### src/rtl/ifns_rx_word_assembler.sv
// rtl/ifns_rx_word_assembler.sv - packs NUM_CHUNKS decoded IFNS chunks into one wide word
// Output word is held under valid/ready; words completing while it is occupied are dropped.
module ifns_rx_word_assembler #(
  parameter int DATA_W     = 5,
  parameter int NUM_CHUNKS = 4,
  parameter bit LSB_FIRST  = 1'b1
) (
  input  logic                          clock,
  input  logic                          rst_n,
  input  logic [DATA_W-1:0]             din,
  input  logic                          din_valid,
  input  logic                          frame_start,
  output logic [DATA_W*NUM_CHUNKS-1:0]  word_out,
  output logic                          word_valid,
  input  logic                          word_ready,
  output logic                          overflow,
  input  logic                          ovf_clr,
  output logic [$clog2(NUM_CHUNKS)-1:0] chunk_cnt
);

  localparam int WORD_W = DATA_W * NUM_CHUNKS;
  localparam int CNT_W  = $clog2(NUM_CHUNKS);
  localparam logic [CNT_W-1:0] LAST = CNT_W'(NUM_CHUNKS - 1);

  logic [WORD_W-1:0] asm_q;
  logic [WORD_W-1:0] merged;
  logic [CNT_W-1:0]  slot;
  logic [CNT_W-1:0]  pos;
  logic              complete;
  logic              accept;
  logic              drop;

  // frame_start forces the incoming chunk into slot 0 regardless of the counter
  always_comb begin
    slot   = frame_start ? '0 : chunk_cnt;
    pos    = LSB_FIRST ? slot : (LAST - slot);
    merged = asm_q;
    for (int k = 0; k < NUM_CHUNKS; k++) begin
      if (CNT_W'(k) == pos) merged[k*DATA_W +: DATA_W] = din;
    end
  end

  assign complete = din_valid && !frame_start && (chunk_cnt == LAST);
  assign accept   = !word_valid || word_ready;
  assign drop     = complete && !accept;

  always_ff @(posedge clock or negedge rst_n) begin
    if (!rst_n) begin
      asm_q     <= '0;
      chunk_cnt <= '0;
    end else begin
      if (din_valid) asm_q <= merged;
      if (frame_start) begin
        chunk_cnt <= din_valid ? CNT_W'(1) : '0;
      end else if (din_valid) begin
        chunk_cnt <= complete ? '0 : chunk_cnt + CNT_W'(1);
      end
    end
  end

  always_ff @(posedge clock or negedge rst_n) begin
    if (!rst_n) begin
      word_out   <= '0;
      word_valid <= 1'b0;
    end else if (complete && accept) begin
      word_out   <= merged;
      word_valid <= 1'b1;
    end else if (word_valid && word_ready) begin
      word_valid <= 1'b0;
    end
  end

  // a drop in the same cycle as ovf_clr keeps the flag set
  always_ff @(posedge clock or negedge rst_n) begin
    if (!rst_n) begin
      overflow <= 1'b0;
    end else if (drop) begin
      overflow <= 1'b1;
    end else if (ovf_clr) begin
      overflow <= 1'b0;
    end
  end

endmodule

### config.mk
export PLATFORM = asap7
export DESIGN_NAME = ifns_rx_word_assembler
export DESIGN_NICKNAME = d
export VERILOG_FILES = /design/src/rtl/ifns_rx_word_assembler.sv
export SDC_FILE = /design/constraint.sdc
export NUM_CORES = 1
export LEC_CHECK = 0
export ABC_AREA = 1
export BUFFER_PORTS_ARGS = -buffer_cell BUFx4_ASAP7_75t_R
export CAP_MARGIN = 40
export CORE_ASPECT_RATIO = 0.8
export CORE_UTILIZATION = 63
export CORNER = BC
export DETAILED_ROUTE_END_ITERATION = 6
export PLACE_DENSITY_LB_ADDON = 0.12
export SLEW_MARGIN = 15
export SYNTH_ARGS = -nofsm -noshare
export SYNTH_HDL_FRONTEND = slang
export SYNTH_SLANG_ARGS = --single-unit
### constraint.sdc
# times in ps, capacitances in fF
create_clock -name clock -period 340 [get_ports clock]
set_input_delay 17 -clock clock [delete_from_list [all_inputs] [get_ports clock]]
set_output_delay 17 -clock clock [all_outputs]
set_load 1 [all_outputs]
==> results of run 1 <==
==> logic make-up after synthesis <==
| family | Yosys count |
|---|---|
| flops | 44 |
| buf+inv | 49 |
| compound gates | 83 |
| xor+xnor | 1 |
| simple gates | 73 |
| other cells | 1 |
==> routing by layer <==
metal	vias up	wire, microns
M6	0	0
M7	-	0
M2	1326	240
M1	928	-
M5	0	23
M4	28	55
M3	115	305
==> cell usage in the layout (no fill, tap or decap), drive strengths merged <==
master,count
AO21,1
NOR2,15
DFFASRHQN,44
BUF,56
AOI211,5
OAI22,1
OA21,5
NAND2,26
TIEHI,44
NAND3,15
OR3,1
OAI21,55
AND3,1
AND2,15
XOR2,1
AOI21,16
INV,33
==> worst paths after layout <==
path,to,slack [ps],cells after the start,from
setup / recovery,asm_q[17],122,5,chunk_cnt[0]
hold / removal,asm_q[5],2,2,din_valid
setup reg to reg,asm_q[17],122,5,chunk_cnt[0]
hold reg to reg,overflow,40,1,overflow
max in group asynchronous,asm_q[14],286,4,rst_n
min in group asynchronous,asm_q[8],7,3,rst_n
==> through the flow <==
| step | instances | total power (uW) | util, % | hold WS (ps) |
|---|---|---|---|---|
| floorplan | 294 | 541 | - | 0.0965 |
| global placement | 366 | 642 | 74.4 | 28.6 |
| detailed placement | 366 | 648 | 74.4 | 28.4 |
| CTS | 384 | 746 | 76.9 | 2.06 |
| global route | 384 | 769 | 76.9 | 0.875 |
| finish | 384 | 741 | 76.9 | 2.40 |
==> where the power goes <==
part           internal (uW)  leakage [uW]  total (uW)  switching (uW)
Combinational            155        0.0147         333             177
Sequential               276       0.00521         309            32.7
Clock                   40.6      0.000457         100            59.6
==> state kept, by name, summed over array words and instances (netlist names) <==
signal / count
asm_q: 20
word_out: 20
chunk_cnt: 2
overflow: 1
word_valid: 1
==> area by class of cell <==
| cell class | count | area, sq um |
|---|---|---|
| sequential | 44 | 16.7 |
| clock buffer | 8 | 0.685 |
| tie | 44 | 1.92 |
| timing repair buffer | 48 | 4.55 |
| fill | 302 | 13.4 |
| inverter | 33 | 1.53 |
| tap | 50 | 1.46 |
| multi-input combinational | 157 | 17.7 |
==> flow_metrics.py, run 1 <==
metrics = {
    "logic_synthesis": {
        "synthAdderAreaFrac_pct": 0,
        "synth_comb_area_leader": "compound AO/OA/AOI/OAI gates",
        "synth.top_cell.area_share_pct": 44.5,
        "synth_compound_area_share_pct": 26.4,
        "synthFlopType": "DFFASRHQNx1",
        "synth_area_leader_cell": "DFFASRHQNx1",
        "syn-instance-count": 251,
        "synth_warnings": 1,
        "seq_area_frac_synth_pct": 44.5,
        "async_flop_share_pct": 100,
        "yosys-top-cells-area": "DFFASRHQNx1 (45%), OAI21x1 (17%), NAND3x1 (6.4%)",
        "ys_types": 24,
        "synth_most_common_cell": "OAI21x1",
        "syn_avg_cell_area_sq_um": 0.149,
        "synth_simple_gate_area_share_pct": 20.4,
        "synth_xor_area_share_pct": 0.428,
        "syn-cell-area_sq_um": 37.5,
        "ys_seq_elements": 44,
        "synthTopCellsByCount": "OAI21x1 (55), DFFASRHQNx1 (44), INVx1 (28)",
    },
    "floorplanning": {
        "die_h_microns": 8.90,
        "initial_core_util_pct": 64.6,
        "core_area_sq_um": 58.0,
        "core.rowCount": 25,
        "die_w_microns": 10.6,
        "ios": 35,
        "die_area_sq_um": 94.5,
    },
    "timing": {
        "fin_crit_sh_pct": 64.0,
        "drv_slew": 0,
        "max_freq_ghz": 4.59,
        "worst_pin_slew_ps": 99.4,
        "setup_viol": 0,
        "layout_setup_ws_ps": 122,
        "period_minus_slack_ps": 218,
        "rsz0062_at_grt": "false",
        "setup_tns_ps": 0,
        "finalHoldViolations": 0,
        "max_slew_margin_pct": 69.0,
        "fin_worst_skew_ps": 4.06,
    },
    "clock_network": {
        "ctsHtreeMaxLevel": 2,
        "clkSlewWorstSetupHoldPaths_ps": 26,
        "cts-root-buf": "BUFx2",
        "cts_resized": 0,
        "clockBufferDepth": 2,
        "cts_sinks": 44,
        "clk_latency_ps": 41,
        "post-cts-setup-buffers": 0,
        "cts_buffers": 5,
        "cts_tree": "done",
        "cts_hold_buffers": 10,
    },
    "setup_path": {
        "max_stage_delay_ps": 43,
        "cp_common_cell": "BUFx3",
        "worst-path-buf-inv": 2,
        "worstPathMaxFanout": 23,
        "crit_arrival_ps": 245,
        "start_kind": "flip-flop",
        "critPathRequiredTime_ps": 368,
        "cp_cell_sequence": "BUFx3 -> NOR2x2 -> NAND2x2 -> BUFx3 -> OA21x2",
        "path_class": "flip-flop to flip-flop",
        "crit_path_end_kind": "flip-flop",
        "cp_top_family": "buffers and inverters",
        "cp_slowest_cell": "DFFASRHQNx1",
    },
    "layout": {
        "fin_area_sq_um": 44.5,
        "area_growth_pct": 18.9,
        "diodes": 0,
        "drive_gt1_share_pct": 25.4,
        "fin_nets": 344,
    },
    "placed_design": {
        "dpl_cell_area_sq_um": 43.1,
        "gp_congestion": 0.557,
        "dpl_worst_slack_ps": 129,
        "portBuffers": 34,
        "dp_hpwl_microns": 459,
    },
    "worst_hold_path": {
        "hp-class": "input pin to flip-flop",
    },
    "outcome": {
        "status": "finished clean",
    },
    "global_route": {
        "grt_busiest_layer": "M2",
        "grt_pass1_wl_mm": 1.06,
        "grt_start_max_net_pins": 41,
        "grt_util_m4_pct": 2.39,
        "use_m3_pct": 17.2,
        "use_m2_pct": 20.9,
        "grt_usage_pct": 8.90,
        "grt_overflow": 0,
        "grt_pass1_vias": 2304,
    },
    "route": {
        "num_vias": 2397,
        "drt-vias-per-instance": 6.24,
        "wire_per_inst_microns": 1.63,
        "drt_iter0_drc": 51,
        "antenna_left": 0,
        "drcViolationCount": 0,
        "wl_microns": 624,
        "dr.pass1.iters": 3,
    },
    "pwr": {
        "leakage_uw": 0.0203,
        "power-per-cell-area_nw_per_um2": 16600,
        "ir_drop_uv": 3280,
    },
    "run": {
        "cap_viol_max_count": 0,
    },
}
(Power assumes the default switching activity.)
==> run 2, diff against run 1 <==
- CORE_UTILIZATION: 63 -> 53
- clock period: 340 -> 190 ps (I/O delays scaled with it)
==> run 2 against run 1 <==
Against the previous run:
- global-route usage down 0.75 points
- combinational power rose by 81%
- cell area grew 2.7%
- highest routed layer unchanged
==> flow_metrics.py, run 2 (same netlist as run 1, synthesis figures left out) <==
metrics = {
    "setup_path": {
        "r2r_end": "asm_q[8]",
        "timing.rr.start": "chunk_cnt[0]",
        "crit_start": "chunk_cnt[1]",
        "path_class": "flip-flop to output port",
        "cp_slowest_cell": "DFFASRHQNx1",
        "start_kind": "flip-flop",
        "endpoint": "chunk_cnt[1]",
        "crit_path_end_kind": "output port",
        "worstPathMaxFanout": 14,
        "ff2ff_path_depth": 5,
        "critPathRequiredTime_ps": 181,
        "cp_cell_sequence": "BUFx6f -> INVx2 -> BUFx3 -> BUFx4",
        "max_stage_delay_ps": 50,
        "crit_arrival_ps": 171,
        "r2r_slack_ps": 22,
    },
    "pwr": {
        "finalPower_uw": 1340,
        "power-per-cell-area_nw_per_um2": 29300,
        "ir_drop_uv": 6670,
        "leakage_uw": 0.0214,
    },
    "clock_network": {
        "ctsHtreeMaxLevel": 2,
        "cts_sinks": 44,
        "cts-root-buf": "BUFx2",
        "clockBufferDepth": 2,
        "cts_buffers": 5,
        "clk_latency_ps": 40,
        "cts_tree": "done",
        "clkSlewWorstSetupHoldPaths_ps": 28,
    },
    "floorplanning": {
        "die_h_microns": 9.52,
        "core_area_sq_um": 68.1,
        "die_area_sq_um": 108,
        "ios": 35,
        "die_w_microns": 11.4,
        "initial_core_util_pct": 55.0,
        "core.rowCount": 27,
    },
    "route": {
        "drcViolationCount": 0,
        "num_vias": 2501,
        "drt_iter0_drc": 65,
        "dr.pass1.iters": 4,
        "drt-vias-per-instance": 6.25,
        "antenna_left": 0,
        "wire_per_inst_microns": 1.67,
        "wl_microns": 667,
    },
    "layout": {
        "final_common_cell": "OAI21x1",
        "fin_nets": 356,
        "area_growth_pct": 22.1,
        "diodes": 0,
        "top_regs": "asm_q x20, word_out x20, chunk_cnt x2",
        "layout_common_cells": "OAI21x1 (55), DFFASRHQNx1 (44), TIEHIx1 (44), BUFx4 (34), INVx1 (28)",
        "drive_gt1_share_pct": 28.0,
    },
    "timing": {
        "fin_crit_sh_pct": 95.3,
        "rsz0062_at_grt": "false",
        "worst_pin_slew_ps": 143,
        "setup_tns_ps": 0,
        "setup_viol": 0,
        "max_slew_margin_pct": 55.4,
        "period_minus_slack_ps": 181,
        "max_freq_ghz": 5.53,
        "drv_slew": 0,
        "fin_worst_skew_ps": 3.07,
        "finalHoldViolations": 0,
    },
    "global_route": {
        "grt_usage_pct": 8.15,
        "grt_overflow": 0,
        "grt_pass1_vias": 2390,
        "grt_start_max_net_pins": 45,
        "grt_pass1_wl_mm": 1.12,
    },
    "placed_design": {
        "portBuffers": 34,
        "dp_hpwl_microns": 477,
        "gp_congestion": 0.526,
    },
    "outcome": {
        "status": "finished clean",
    },
    "run": {
        "cap_viol_max_count": 0,
    },
    "worst_hold_path": {
        "hp-class": "input pin to flip-flop",
    },
}
==> run 2: report_power, final <==
part | switching, uW | leakage [uW] | total (uW) | internal [uW]
Combinational | 316 | 0.0157 | 603 | 286
Clock | 110 | 0.000457 | 182 | 72.7
Sequential | 60.5 | 0.00521 | 555 | 494
Total | 486 | 0.0214 | 1340 | 853
==> run 2: worst min path at each step <==
| stage | from | endpoint | depth (start not counted) |
|---|---|---|---|
| floorplan | rst_n | asm_q[0] | 0 |
| global placement | ovf_clr | overflow | 2 |
| detailed placement | ovf_clr | overflow | 2 |
| CTS | frame_start | word_out[18] | 4 |
| global route | frame_start | word_out[18] | 4 |
| finish | frame_start | word_out[18] | 4 |
==> run 2: per-stage QoR <==
step | area, sq um | utilization (%) | cells | worst slack (ps) | hold slack (ps)
floorplan | 39.3 | - | 294 | 34.9 | -7.40
global placement | 43.8 | 64.3 | 375 | 29.3 | 20.9
detailed placement | 43.8 | 64.3 | 375 | 28.0 | 21.0
CTS | 45.7 | 67.0 | 399 | 2.75 | 4.55
global route | 45.7 | 67.2 | 400 | 0.670 | 5.34
finish | 45.7 | 67.2 | 400 | 9.02 | 6.86
==> run 2: area by class of cell <==
| cell class | instances | area [sq um] |
|---|---|---|
| Multi-Input combinational cell | 157 | 17.7 |
| Fill cell | 357 | 22.4 |
| Clock buffer | 8 | 0.685 |
| Timing Repair Buffer | 60 | 5.63 |
| Tap cell | 54 | 1.57 |
| Inverter | 33 | 1.53 |
| Tie cell | 44 | 1.92 |
| Sequential cell | 44 | 16.7 |
==> run 2: critical path, delay by kind of cell, from the launching register on <==
family	cells	cell delay, ps
buffers and inverters	4	77
flip-flops	1	50
==> run 2: repair_timing <==
action / in CTS / in global routing
setup buffers: 0 / 1
hold buffers: 16 / 0
setup endpoints to repair: 0 / 1
resized for setup: 0 / 0
endpoints found under the hold margin: 51 / 0
==> run 2: routing by layer <==
metal | wire (microns) | global-route usage (%)
M5 | 15 | 2.02
M3 | 325 | 16.1
M7 | 0 | 0
M4 | 58 | 2.56
M6 | 0 | 0
M2 | 268 | 19.2
==> run 3, diff against run 2 <==
- CORE_UTILIZATION: 53 -> 45
==> run 3 against run 2 <==
Against the previous run:
- non-clock buffer count unchanged
- via count about the same
- total power up 0.38%
- sequential power about the same
- hold slack worse by 2.8 ps
- sequential share of layout area about the same
- highest routed layer unchanged
==> flow_metrics.py, run 3 (same netlist as run 1, synthesis figures left out) <==
metrics = {
    "outcome": {
        "status": "finished clean",
    },
    "layout": {
        "multi_input_area_sq_um": 17.7,
        "fin_nets": 356,
        "n_fill_cell": 441,
        "fin_area_sq_um": 45.8,
        "final_util_pct": 57.6,
        "layout_common_cells": "OAI21x1 (55), DFFASRHQNx1 (44), TIEHIx1 (44), BUFx4 (34), INVx1 (28)",
        "diodes": 0,
        "final_common_cell": "OAI21x1",
        "regArea_sq_um": 16.7,
        "final_cell_count_no_fill": 403,
        "top_regs": "asm_q x20, word_out x20, chunk_cnt x2",
        "area_growth_pct": 22.1,
        "drive_gt1_share_pct": 27.8,
    },
    "worst_hold_path": {
        "worstHoldStart": "frame_start",
        "whs_path_depth": 3,
        "hp-class": "input pin to flip-flop",
        "whs_endpoint": "chunk_cnt[1]",
    },
    "floorplanning": {
        "die_area_sq_um": 124,
        "ios": 35,
        "die_w_microns": 12.2,
        "core.rowCount": 29,
        "die_h_microns": 10.2,
        "core_area_sq_um": 79.5,
        "initial_core_util_pct": 47.1,
    },
    "clock_network": {
        "cts_tree": "done",
        "clkSlewWorstSetupHoldPaths_ps": 29,
        "cts-root-buf": "BUFx2",
        "cts_buffers": 5,
        "cts_sinks": 44,
        "clk_latency_ps": 41,
        "clockBufferDepth": 2,
        "ctsHtreeMaxLevel": 2,
    },
    "setup_path": {
        "critPathRequiredTime_ps": 181,
        "path_class": "flip-flop to output port",
        "timing.rr.start": "chunk_cnt[0]",
        "start_kind": "flip-flop",
        "r2r_end": "word_out[7]",
        "crit_arrival_ps": 173,
        "ff2ff_path_depth": 5,
        "worstPathMaxFanout": 14,
        "r2r_slack_ps": 9,
        "crit_path_end_kind": "output port",
    },
    "timing": {
        "worst_pin_slew_ps": 146,
        "rsz0062_at_grt": "false",
        "setup_viol": 0,
        "drv_slew": 0,
        "fin_worst_skew_ps": 4.11,
        "period_minus_slack_ps": 182,
        "finalHoldViolations": 0,
        "max_slew_margin_pct": 54.2,
        "fin_crit_sh_pct": 96.0,
        "max_freq_ghz": 5.48,
        "setup_tns_ps": 0,
    },
    "placed_design": {
        "dpl_cell_area_sq_um": 43.8,
        "gp_congestion": 0.532,
        "portBuffers": 34,
        "dp.cells": 379,
        "dp_hpwl_microns": 480,
    },
    "global_route": {
        "grt_pass1_wl_mm": 1.12,
        "grt_start_max_net_pins": 45,
        "grt_usage_pct": 7.13,
        "grt_pass1_vias": 2284,
        "grt_overflow": 0,
    },
    "route": {
        "dr.pass1.iters": 4,
        "num_vias": 2500,
        "drcViolationCount": 0,
        "antenna_left": 0,
        "drt_iter0_drc": 40,
        "wl_microns": 699,
        "wire_per_inst_microns": 1.73,
        "drt-vias-per-instance": 6.20,
    },
    "pwr": {
        "leakage_uw": 0.0213,
        "power-per-cell-area_nw_per_um2": 29400,
        "ir_drop_uv": 7590,
    },
    "run": {
        "cap_viol_max_count": 0,
    },
}
==> run 3: how the worst max path moves through the flow <==
stage                 start  slack, ps  cells past startpoint            to
2_1_floorplan  chunk_cnt[1]         35                      6     asm_q[16]
3_3_place_gp   chunk_cnt[0]         17                      5   word_out[6]
3_5_place_dp   chunk_cnt[0]         16                      5   word_out[6]
4_1_cts        chunk_cnt[1]          7                      4  chunk_cnt[1]
5_1_grt        chunk_cnt[1]        0.1                      4  chunk_cnt[1]
6_report       chunk_cnt[1]          8                      4  chunk_cnt[1]
==> run 3: where the power goes <==
part	switching, uW	internal (uW)	leakage (uW)
clock	113	78.2	0.000489
sequential	58.9	494	0.00521
combinational	316	285	0.0156
total	488	857	0.0213
==> run 3: cell type report <==
| type | count | share of cell area [%] |
|---|---|---|
| clock buffers | 7 | 1.47 |
| repair buffers | 60 | 12.1 |
| well taps | 58 | 3.70 |
| tie cells | 44 | 4.21 |
| multi-input cells | 157 | 38.7 |
| flip-flops and latches | 44 | 36.5 |
| inverters | 33 | 3.35 |
==> run 3: timing repair <==
item	4_1_cts	5_1_grt
endpoints found under the setup margin	1	1
resized for setup	1	1
hold buffers	16	0
gates cloned	0	0
setup buffers	1	0
hold endpoints to repair	51	0
==> run 3: metal layers <==
metal  vias up  global-route usage (%)  routed length, microns
M7           -                       0                       0
M6           0                       0                       0
M5           0                    1.55                      18
M4          23                    2.06                      55
M3         111                    13.4                     317
M2        1415                    17.9                     307
M1         951                       -                       -
==> run 3: stage by stage <==
stage / power [uW] / hold slack, ps / worst slack [ps]
5_1_grt: 1390 / 2.04 / 0.135
2_1_floorplan: 968 / -7.40 / 34.9
6_report: 1340 / 4.10 / 7.56
3_3_place_gp: 1160 / 20.8 / 17.5
4_1_cts: 1350 / 2.18 / 6.96
3_5_place_dp: 1160 / 20.9 / 15.9
==> run 3: critical path, stage by stage (launching register included) <==
cell and delay (ps):
DFFASRHQNx1 47, BUFx5 27, INVx2 13, BUFx3 21
BUFx4 21
